<file path="src/rtl/serial_sub_pkg.sv">
// Shared types and defaults for the bit-serial subtract controller.
package serial_sub_pkg;

    localparam int DEFAULT_WIDTH = 8;

    typedef enum logic [1:0] {
        IDLE = 2'd0,
        RUN  = 2'd1,
        DONE = 2'd2
    } sub_state_t;

endpackage

</file>
<file path="src/rtl/full_subtractor_cell.sv">
// One-bit full subtractor: d = a - b - bin, with borrow out.
module full_subtractor_cell (
    input  logic a,
    input  logic b,
    input  logic bin,
    output logic d,
    output logic bout
);

    assign d    = a ^ b ^ bin;
    assign bout = (~a & b) | (~(a ^ b) & bin);

endmodule

</file>
<file path="src/rtl/serial_subtractor_ctrl.sv">
// Bit-serial subtract controller, LSB first, one bit per clock through one cell.
// Optional signed overflow flag enabled by defining SERIAL_SUB_SIGNED_OVF_EN.
module serial_subtractor_ctrl
    import serial_sub_pkg::*;
#(
    parameter int WIDTH = DEFAULT_WIDTH
) (
    input  logic             clk,
    input  logic             reset,
    input  logic             start,
    input  logic [WIDTH-1:0] a,
    input  logic [WIDTH-1:0] b,
    output logic             busy,
    output logic             done,
    output logic [WIDTH-1:0] diff,
    output logic             borrow_out
`ifdef SERIAL_SUB_SIGNED_OVF_EN
   ,output logic             overflow
`endif
);

    localparam int CW = $clog2(WIDTH) + 1;

    sub_state_t       state, state_next;
    logic [WIDTH-1:0] a_sh, b_sh, res, res_next;
    logic             bin_q;
    logic [CW-1:0]    cnt;
    logic             cell_d, cell_bout;
    logic             last_bit;
    logic             load;

    full_subtractor_cell u_cell (
        .a    (a_sh[0]),
        .b    (b_sh[0]),
        .bin  (bin_q),
        .d    (cell_d),
        .bout (cell_bout)
    );

    assign last_bit = (cnt == CW'(WIDTH - 1));

    always_ff @(posedge clk or posedge reset) begin
        if (reset) state <= IDLE;
        else       state <= state_next;
    end

    always_comb begin
        state_next = state;
        busy       = 1'b0;
        done       = 1'b0;
        load       = 1'b0;
        case (state)
            IDLE: begin
                if (start) begin
                    load       = 1'b1;
                    state_next = RUN;
                end
            end
            RUN: begin
                busy = 1'b1;
                if (last_bit) state_next = DONE;
            end
            DONE: begin
                done = 1'b1;
                if (start) begin
                    load       = 1'b1;
                    state_next = RUN;
                end else begin
                    state_next = IDLE;
                end
            end
            default: state_next = IDLE;
        endcase
    end

    // New bit enters at the MSB so after WIDTH shifts bit 0 sits at the LSB.
    always_comb begin
        res_next            = res >> 1;
        res_next[WIDTH-1]   = cell_d;
    end

    always_ff @(posedge clk or posedge reset) begin
        if (reset) begin
            a_sh       <= '0;
            b_sh       <= '0;
            res        <= '0;
            bin_q      <= 1'b0;
            cnt        <= '0;
            diff       <= '0;
            borrow_out <= 1'b0;
`ifdef SERIAL_SUB_SIGNED_OVF_EN
            overflow   <= 1'b0;
`endif
        end else if (load) begin
            a_sh  <= a;
            b_sh  <= b;
            res   <= '0;
            bin_q <= 1'b0;
            cnt   <= '0;
        end else if (state == RUN) begin
            a_sh  <= a_sh >> 1;
            b_sh  <= b_sh >> 1;
            res   <= res_next;
            bin_q <= cell_bout;
            cnt   <= cnt + 1'b1;
            if (last_bit) begin
                diff       <= res_next;
                borrow_out <= cell_bout;
`ifdef SERIAL_SUB_SIGNED_OVF_EN
                // On the last bit the shifters hold the operand MSBs and cell_d is the result MSB.
                overflow   <= (a_sh[0] != b_sh[0]) && (cell_d != a_sh[0]);
`endif
            end
        end
    end

endmodule
</file>
<file path="config.mk">
export PLATFORM = ihp-sg13g2
export DESIGN_NAME = serial_subtractor_ctrl
export DESIGN_NICKNAME = d
export VERILOG_FILES = /design/src/rtl/serial_sub_pkg.sv /design/src/rtl/full_subtractor_cell.sv /design/src/rtl/serial_subtractor_ctrl.sv
export SDC_FILE = /design/constraint.sdc
export NUM_CORES = 1
export LEC_CHECK = 0
export ABC_AREA = 0
export ABC_CLOCK_PERIOD_IN_PS = 1800
export BUFFER_PORTS_ARGS = -buffer_cell sg13g2_buf_4
export CAP_MARGIN = 0
export CORE_MARGIN = 24
export CORE_UTILIZATION = 59
export DETAILED_ROUTE_END_ITERATION = 16
export GPL_ROUTABILITY_DRIVEN = 0
export PLACE_DENSITY = 0.9
export SLEW_MARGIN = 40
export SYNTH_ARGS = -nofsm -noshare
export SYNTH_HDL_FRONTEND = slang
export SYNTH_HIERARCHICAL = 1
export SYNTH_SLANG_ARGS = --single-unit
export TNS_END_PERCENT = 1
</file>
<file path="constraint.sdc">
create_clock -name clk -period 1.8 [get_ports clk]
set_input_delay 0.09 -clock clk [delete_from_list [all_inputs] [get_ports clk]]
set_output_delay 0.09 -clock clk [all_outputs]
set_load 0.05 [all_outputs]
</file>
<file path="ihp-sg13g2_excerpts/config.mk">
# From ihp-sg13g2/config.mk (excerpt)
# A value set with ?= is a default, which the design's own settings replace.
export DONT_USE_CELLS += \
sg13g2_lgcp_1 \
sg13g2_sighold \
sg13g2_slgcp_1 \
sg13g2_dfrbp_2
export IO_PLACER_V ?= Metal2
export IO_PLACER_H ?= Metal3
export CORE_MARGIN ?= 17.5
export PLACE_DENSITY ?= 0.65
export MIN_ROUTING_LAYER    ?= Metal2
export MAX_ROUTING_LAYER    ?= Metal5
</file>
<file path="ihp-sg13g2_excerpts/tech.lef">
# From ihp-sg13g2/lef/sg13g2_tech.lef (excerpt)
LAYER Metal1
  TYPE ROUTING ;
  DIRECTION HORIZONTAL ;
  PITCH 0.42 ;
  WIDTH 0.16 ;
END Metal1
LAYER Metal2
  TYPE ROUTING ;
  DIRECTION VERTICAL ;
  PITCH 0.48 ;
  WIDTH 0.20 ;
END Metal2
LAYER Metal3
  TYPE ROUTING ;
  DIRECTION HORIZONTAL ;
  PITCH 0.42 ;
  WIDTH 0.20 ;
END Metal3
LAYER Metal4
  TYPE ROUTING ;
  DIRECTION VERTICAL ;
  PITCH 0.48 ;
  WIDTH 0.20 ;
END Metal4
LAYER Metal5
  TYPE ROUTING ;
  DIRECTION HORIZONTAL ;
  PITCH 0.42 ;
  WIDTH 0.20 ;
END Metal5
# From ihp-sg13g2/lef/sg13g2_stdcell.lef (excerpt)
SITE CoreSite
  CLASS CORE ;
  SIZE 0.48 BY 3.78 ;
END CoreSite
</file>
<file path="ihp-sg13g2_excerpts/setRC.tcl">
# From ihp-sg13g2/setRC.tcl (excerpt)
# kohm/um and pF/um, for estimates until the routed wires are extracted.
set_layer_rc -layer Metal2 -resistance 2.53519E-03 -capacitance 1.69121E-04
set_layer_rc -layer Metal3 -resistance 1.54329E-03 -capacitance 1.82832E-04
set_layer_rc -layer Metal4 -resistance 6.31424E-04 -capacitance 1.66454E-04
set_layer_rc -layer Metal5 -resistance 6.84051E-04 -capacitance 8.57431E-05
set_wire_rc -signal -resistance 2.07259E-03 -capacitance 1.73072E-04
set_wire_rc -clock -resistance 2.48603E-03 -capacitance 1.44812E-04
</file>
<file path="ihp-sg13g2_excerpts/cells.lib">
/* An excerpt, not the whole library; the values are those that the flow read. Cells: for some kinds
   of gate, the type with the most total area after synthesis. Some cells of the worst setup path
   after synthesis are included. Delay tables are given for some arcs of that path, cut to the rows
   and columns near its slews and loads. Where several tables fit an arc's edges, the slowest sets
   its delay; tables that set no delay on this path are left out. Everything else is left out. */
/* ihp-sg13g2/lib/sg13g2_stdcell_typ_1p20V_25C.lib */
library (sg13g2_stdcell_typ_1p20V_25C) {
  delay_model : table_lookup;
  capacitive_load_unit (1,pf);
  leakage_power_unit : "1pW";
  time_unit : "1ns";
  voltage_unit : "1V";
  nom_temperature : 25;
  nom_voltage : 1.2;
  operating_conditions (sg13g2_stdcell_typ_1p20V_25C) {
    process : 1;
    temperature : 25;
    voltage : 1.2;
  }
  lu_table_template (TIMING_DELAY_7x7ds1) {
    variable_1 : input_net_transition;
    variable_2 : total_output_net_capacitance;
  }
  cell (sg13g2_a22oi_1) {
    area : 10.8486;
    cell_leakage_power : 138.865;
    pin (Y) {
      direction : "output";
      function : "!((A1*A2)+(B1*B2))";
      max_capacitance : 0.3;
      timing () {
        related_pin : "B1";
        timing_sense : negative_unate;
        timing_type : combinational;
        when : "(A1 * !A2)";
        cell_fall (TIMING_DELAY_7x7ds1) {
          index_1 ("0.174, 0.3294, 0.6408");
          index_2 ("0.001, 0.0234");
          values ( \
            "0.0807496, 0.201356", \
            "0.101953, 0.253105", \
            "0.129183, 0.333669" \
          );
        }
      }
    }
    pin (A1) {
      direction : "input";
      capacitance : 0.00310361;
    }
    pin (A2) {
      direction : "input";
      capacitance : 0.00309569;
    }
    pin (B1) {
      direction : "input";
      capacitance : 0.00303787;
    }
    pin (B2) {
      direction : "input";
      capacitance : 0.00301539;
    }
  }
  cell (sg13g2_buf_1) {
    area : 7.2576;
    pin (X) {
      direction : "output";
      function : "A";
      max_capacitance : 0.3;
      timing () {
        related_pin : "A";
        timing_sense : positive_unate;
        timing_type : combinational;
        cell_rise (TIMING_DELAY_7x7ds1) {
          index_1 ("0.0186, 0.0966");
          index_2 ("0.0648, 0.108");
          values ( \
            "0.230819, 0.350969", \
            "0.26469, 0.385024" \
          );
        }
      }
    }
    pin (A) {
      direction : "input";
      capacitance : 0.00226339;
    }
  }
  cell (sg13g2_dfrbpq_1) {
    area : 48.9888;
    cell_leakage_power : 510.516;
    pin (Q) {
      direction : "output";
      function : "IQ";
      max_capacitance : 0.3;
      timing () {
        related_pin : "CLK";
        timing_sense : non_unate;
        timing_type : rising_edge;
        cell_rise (TIMING_DELAY_7x7ds1) {
          index_1 ("0.0186, 0.0966, 0.174");
          index_2 ("0.001, 0.0234, 0.039");
          values ( \
            "0.156312, 0.221556, 0.264872", \
            "0.193883, 0.259702, 0.303134", \
            "0.219552, 0.28525, 0.328671" \
          );
        }
      }
    }
    pin (CLK) {
      direction : "input";
      capacitance : 0.00276968;
    }
    pin (D) {
      direction : "input";
      capacitance : 0.00141962;
    }
    pin (RESET_B) {
      direction : "input";
      capacitance : 0.00508666;
    }
    ff (IQ,IQN) {
      clear : "RESET_B'";
      clocked_on : "CLK";
      next_state : "D";
    }
  }
  cell (sg13g2_inv_1) {
    area : 5.4432;
    cell_leakage_power : 63.0032;
    pin (Y) {
      direction : "output";
      function : "!(A)";
      max_capacitance : 0.3;
    }
    pin (A) {
      direction : "input";
      capacitance : 0.00286745;
    }
  }
  cell (sg13g2_inv_2) {
    area : 7.2576;
    pin (Y) {
      direction : "output";
      function : "!(A)";
      max_capacitance : 0.6;
      timing () {
        related_pin : "A";
        timing_sense : negative_unate;
        timing_type : combinational;
        cell_rise (TIMING_DELAY_7x7ds1) {
          index_1 ("0.0186, 0.0966");
          index_2 ("0.001, 0.0468");
          values ( \
            "0.0178818, 0.0843021", \
            "0.0336635, 0.126716" \
          );
        }
      }
    }
    pin (A) {
      direction : "input";
      capacitance : 0.00567488;
    }
  }
  cell (sg13g2_mux2_1) {
    area : 18.144;
    cell_leakage_power : 246.339;
    pin (X) {
      direction : "output";
      function : "(!S*A0)+(S*A1)";
      max_capacitance : 0.3;
    }
    pin (A0) {
      direction : "input";
      capacitance : 0.00278055;
    }
    pin (A1) {
      direction : "input";
      capacitance : 0.00288461;
    }
    pin (S) {
      direction : "input";
      capacitance : 0.00505031;
    }
  }
  cell (sg13g2_nand2b_2) {
    area : 14.5152;
    pin (Y) {
      direction : "output";
      function : "!(!A_N*B)";
      max_capacitance : 0.6;
      timing () {
        related_pin : "B";
        timing_sense : negative_unate;
        timing_type : combinational;
        cell_fall (TIMING_DELAY_7x7ds1) {
          index_1 ("0.0186, 0.0966, 0.174");
          index_2 ("0.001, 0.0468");
          values ( \
            "0.0274965, 0.129096", \
            "0.0485484, 0.170376", \
            "0.0602434, 0.206255" \
          );
        }
      }
    }
    pin (A_N) {
      direction : "input";
      capacitance : 0.00219968;
    }
    pin (B) {
      direction : "input";
      capacitance : 0.00561566;
    }
  }
  cell (sg13g2_o21ai_1) {
    area : 9.072;
    cell_leakage_power : 126.64;
    pin (Y) {
      direction : "output";
      function : "!((A1+A2)*B1)";
      max_capacitance : 0.3;
    }
    pin (A1) {
      direction : "input";
      capacitance : 0.00337155;
    }
    pin (A2) {
      direction : "input";
      capacitance : 0.0033406;
    }
    pin (B1) {
      direction : "input";
      capacitance : 0.00320963;
    }
  }
}
</file>
After elaboration in Yosys (flattened, before gate mapping)
Cells that the tools add are included.

word-level totals
  register bits after elaboration = 40
  logic and storage cells = 45

operators by class
  add/sub/neg operators = 1
  eq/ne operators = 5
  mux-type cells = 18
  bitwise operators = 8
  reduce and logical (&&, ||, !) cells = 5

operators with widths
  kind                   count
  $mux W8                6
  $mux W4                2
  $mux W1                7
  $pmux W2 S3            1
  $add A4 B1 Y4 const B  1
  $eq A4 B3 Y1 const B   1
  $mux W2                2
  $ne A2 B2 Y1 const B   2
  $not A1 Y1             3
  $reduce_and A3 Y1      1
  $and A1 B1 Y1          2
  $eq A2 B1 Y1 const B   1
  $eq A2 B2 Y1 const B   1
  $logic_not A2 Y1       1
  $reduce_and A2 Y1      1
  $reduce_bool A2 Y1     1
  $reduce_or A2 Y1       1
  $xor A1 B1 Y1          2
  $or A1 B1 Y1           1

Depth between registers and ports, before layout
  word-level depth = 6
  depth in mapped cells = 5
  mapped depth without buffers = 4

By module
Netlist, hierarchy kept.

modules (own cells, without submodules)
  module                  times used  cells each  area an instance (sq um)  seq. area each (sq um)
  serial_subtractor_ctrl  1           146         2951.5                    1910.6
  full_subtractor_cell    1           5           52.6                      0.0

Least setup slack after synthesis
Ideal clock, no wire load.

  path kind = register -> register
  from = reg state[0]
  to = reg a_sh[2]
  setup time = 0.128 ns
  arrival = 0.783 ns
  path slack = 0.889 ns
  stages on the path, launching flop included = 6
  path buffers = 1
  period minus slack after synthesis = 0.911 ns
  path through = dfrbpq_1 > nand2b_2 > inv_2 > buf_1 > a22oi_1 > o21ai_1

between the ends
  word-level cells in the longest chain between the ends = 4
  elaborated cells on any way between the ends = 7

RTL lines
  what                                                     RTL line                       RTL
  start, declared                                          serial_subtractor_ctrl.sv:24   sub_state_t state, state_next;
  start signal, assigned                                   serial_subtractor_ctrl.sv:44   else state <= state_next;
  $eq A2 B2 Y1 / $logic_not A2 Y1 (equally long branches)  serial_subtractor_ctrl.sv:52   case (state)
  $reduce_or A2 Y1 (no line)                               --
  $mux W1                                                  --
  $mux W8 / $reduce_bool A2 Y1 (equally long branches)     --
  end signal, assigned                                     serial_subtractor_ctrl.sv:101  a_sh <= a_sh >> 1;
  end, declared                                            serial_subtractor_ctrl.sv:25   logic [WIDTH-1:0] a_sh, b_sh, res, res_next;

Parallel ways exist; a longest one is shown, timed or not.
A chain may end at the register's enable or synchronous reset.

Worst setup path after layout
  from = reg state[0]
  to = out busy

between the ends
  word-level cells in the longest chain between the ends = 2

RTL lines
  what           RTL line                      RTL
  $eq A2 B1 Y1   serial_subtractor_ctrl.sv:52
  $mux W1        serial_subtractor_ctrl.sv:52
  end, declared  serial_subtractor_ctrl.sv:13  output logic busy,

No other way between the ends.

The excerpt's cells in the synthesized netlist
cells by type
  cell type         count  total area (sq um)
  dfrbpq_1          39     1910.6
  o21ai_1           27     244.9
  mux2_1            11     199.6
  a22oi_1           13     141.0
  inv_1             22     119.8
  buf_1             3      21.8
  nand2b_2          1      14.5
  inv_2             1      7.3
  other types (17)  34     344.7
  all cells         151    3004.2

Worst setup path after synthesis, arc by arc
Ideal clock, no wire load.

launch
  path kind = register -> register
  clock arrival at the launching flip-flop = 0.0000 ns

arc by arc
  cell type  pins      transitions   slew at the input (ns)  load capacitance (pF)  cell delay (ns)
  dfrbpq_1   CLK -> Q  rise -> rise  0.0000                  0.0199                 0.2023
  nand2b_2   B -> Y    rise -> fall  0.0898                  0.0163                 0.0868
  inv_2      A -> Y    fall -> rise  0.0711                  0.0132                 0.0509
  buf_1      A -> X    rise -> rise  0.0431                  0.0782                 0.2787
  a22oi_1    B1 -> Y   rise -> fall  0.3248                  0.0031                 0.1155
  o21ai_1    B1 -> Y   fall -> rise  0.0875                  0.0014                 0.0489

at the end point
  arrival = 0.7833 ns
  required time = 1.6721 ns
  path slack = 0.8888 ns

==> impl_metrics.yaml <==
status:
  status: "completed"
die:
  ios: 30
  dieArea_um2: 14200
  rows: 18
  die_h_um: 119
  die_w_um: 119
  nWellTaps: 0
  core_area_um2: 4830
  initial_utilization: 0.622
global_route:
  grt_pass1_wl_um: 8400
  grt_antenna_before_repair: 0
  gr-total-overflow: 0
  grt_start_max_net_pins: 9
  grt_usage: 0.0550
  grt_pass1_vias: 1263
synth:
  synth_cells: 151
  syn_area_um2: 3000
  ys_types: 25
  seq_area_frac_synth: 0.636
  ys_warn_count: 4
  syn_area_per_cell_um2: 19.9
  syn_nets: 170
  yosys_register_bits: 39
detailed_routing:
  initialDrtViolationCount: 109
  post_drt_wl_per_cell_um: 26.8
  viasPerCell: 6.26
  metal3_length_um: 2330
  first_pass_iters: 4
  drc: 0
  wl_um: 5270
  wl_metal4_um: 200
  ant_nets: 0
  vias: 1234
  metal2_length_um: 2750
setup_path:
  rr_worst_depth: 4
  path_class: "reg -> out"
  critical_path_depth: 6
  reg2reg_to: "diff[0]"
  critPathMaxStageDelay_ps: 240
  path_buf_inv: 5
  cp_max_fo: 8
  cp.arrival_ps: 1310
  cp_slowest_cell: "dfrbpq_1"
  crit_chain: "nand2b_2, buf_1, inv_2, buf_1, buf_1, buf_4"
  crit_top_cell: "buf_1"
  reg2reg_slack_ps: 540
  r2r_start: "state[0]"
  end_kind: "output pin"
  startpoint_type: "flop"
  cp_top_family: "buffers and inverters"
  required_ps: 1710
clock_tree:
  clockBufferDepth: 2
  cts-root-buf: "buf_4"
  htreeDepth: 3
  post-cts-setup-buffer-count: 0
  cts_tree: "done"
  clk_latency_ps: 210
  clock-sinks: 39
  cts.clk_slew.worst_paths_ps: 40
  cts-resized-gates: 0
  cts_hold_buf: 0
  cts_made_buffers: 9
cells_and_area:
  layout-drive-gt1-share: 0.213
  layout_commonest_cell: "dfrbpq_1"
  design.final.nets: 217
  nFillCells: 205
  syn_to_final_growth_pct: 19.5
  antenna_cells: 0
  final_cell_mix: "dfrbpq_1, buf_4, o21ai_1"
  finish.utilization: 0.743
place:
  dp_hpwl_um: 4250
  place_ws_ps: 583
  numPortBuffers: 29
worst_hold_path:
  min_path_cells: 3
  min-delay-path-class: "in -> reg"
  min_from: "a[7]"
  hold-path-endpoint: "a_sh[7]"
run:
  drv_cap: 0
timing:
  drv_fanout: 0
  fmax_mhz: 714
  rsz0062_at_grt: "no"
  hold_violations: 0
  holdWs_ps: 43.0
  finalSetupTns_ps: 0
  worst_slack_ps: 399
  setup_viol: 0
  fin_crit_sh: 0.779
  drv_slew: 0
  fin_crit_ps: 1400
  tightest_slew_ps: 275
  slew_headroom: 0.890
  fin_skew_ps: 4.67
power_and_ir_drop:
  power.density_nw_per_um2: 866
  peakVddDrop_uv: 10100
  p_leak_nw: 103
-- worst max path at each step --
stage,endpoint,slack (ps),start
global route,busy,250,state[0]
global placement,diff[4],640,state[0]
CTS,busy,400,state[0]
floorplan,a_sh[0],820,reset
finish,busy,400,state[0]
detailed placement,diff[0],580,state[0]
-- kinds of logic after synthesis --
kind of cell / share of synthesized area
simple gates: 0.0809
xor+xnor: 0.0145
buf+inv: 0.0664
mux: 0.0664
flops: 0.636
compound gates: 0.136
-- metrics by stage --
stage | instances | power (mW) | area [um^2]
finish | 197 | 3.11 | 3590
global route | 197 | 3.28 | 3590
CTS | 197 | 3.13 | 3590
detailed placement | 187 | 2.77 | 3450
global placement | 187 | 2.69 | 3450
floorplan | 151 | 2.44 | 3000
-- area by class of cell --
type | count | area, um^2 | share of cell area
Clock inverter | 1 | 5.44 | 0.00152
Clock buffer | 9 | 131 | 0.0364
Inverter | 23 | 127 | 0.0354
Sequential cell | 39 | 1910 | 0.532
Timing Repair Buffer | 43 | 523 | 0.146
Multi-Input combinational cell | 82 | 894 | 0.249
-- sequential cells by signal, indices dropped and copies added, names as in the netlist --
register,count
a_sh,8
bin_q,1
res,7
borrow_out,1
state,2
cnt,4
diff,8
b_sh,8
-- metal layers --
layer | global-route usage | share of wire
Metal3 | 0.0857 | 0.44
Metal2 | 0.141 | 0.52
Metal4 | 0 | 0.038
Metal5 | 0 | 0
-- where the power goes --
part           internal (mW)  switching (mW)
clock network          0.185           0.173
logic                  0.356           0.540
registers               1.69           0.162
-- synth_stat cells --
cell	count	share of area
nand2_1	10	0.024
buf_8	1	0.0079
buf_2	3	0.0091
nor2b_2	1	0.0042
a21oi_1	1	0.0030
and2_1	1	0.0030
buf_1	3	0.0072
inv_1	22	0.040
a21o_1	1	0.0042
nand3_1	4	0.012
o21ai_1	27	0.082
nand2b_2	1	0.0048
xor2_1	1	0.0048
dfrbpq_1	39	0.64
mux2_1	11	0.066
a22oi_1	13	0.047
nor2b_1	1	0.0030
nor2_1	2	0.0048
nor3_1	1	0.0030
inv_2	1	0.0024
nand3b_1	1	0.0042
nand2b_1	1	0.0030
nor4_2	1	0.0072
xnor2_1	2	0.0097
nand4_1	2	0.0072
-- tightest hold or removal path, stage by stage --
cell and delay, ps:
buf_4 60, nand2_1 40, o21ai_1 40
(Power assumes the default switching activity.)
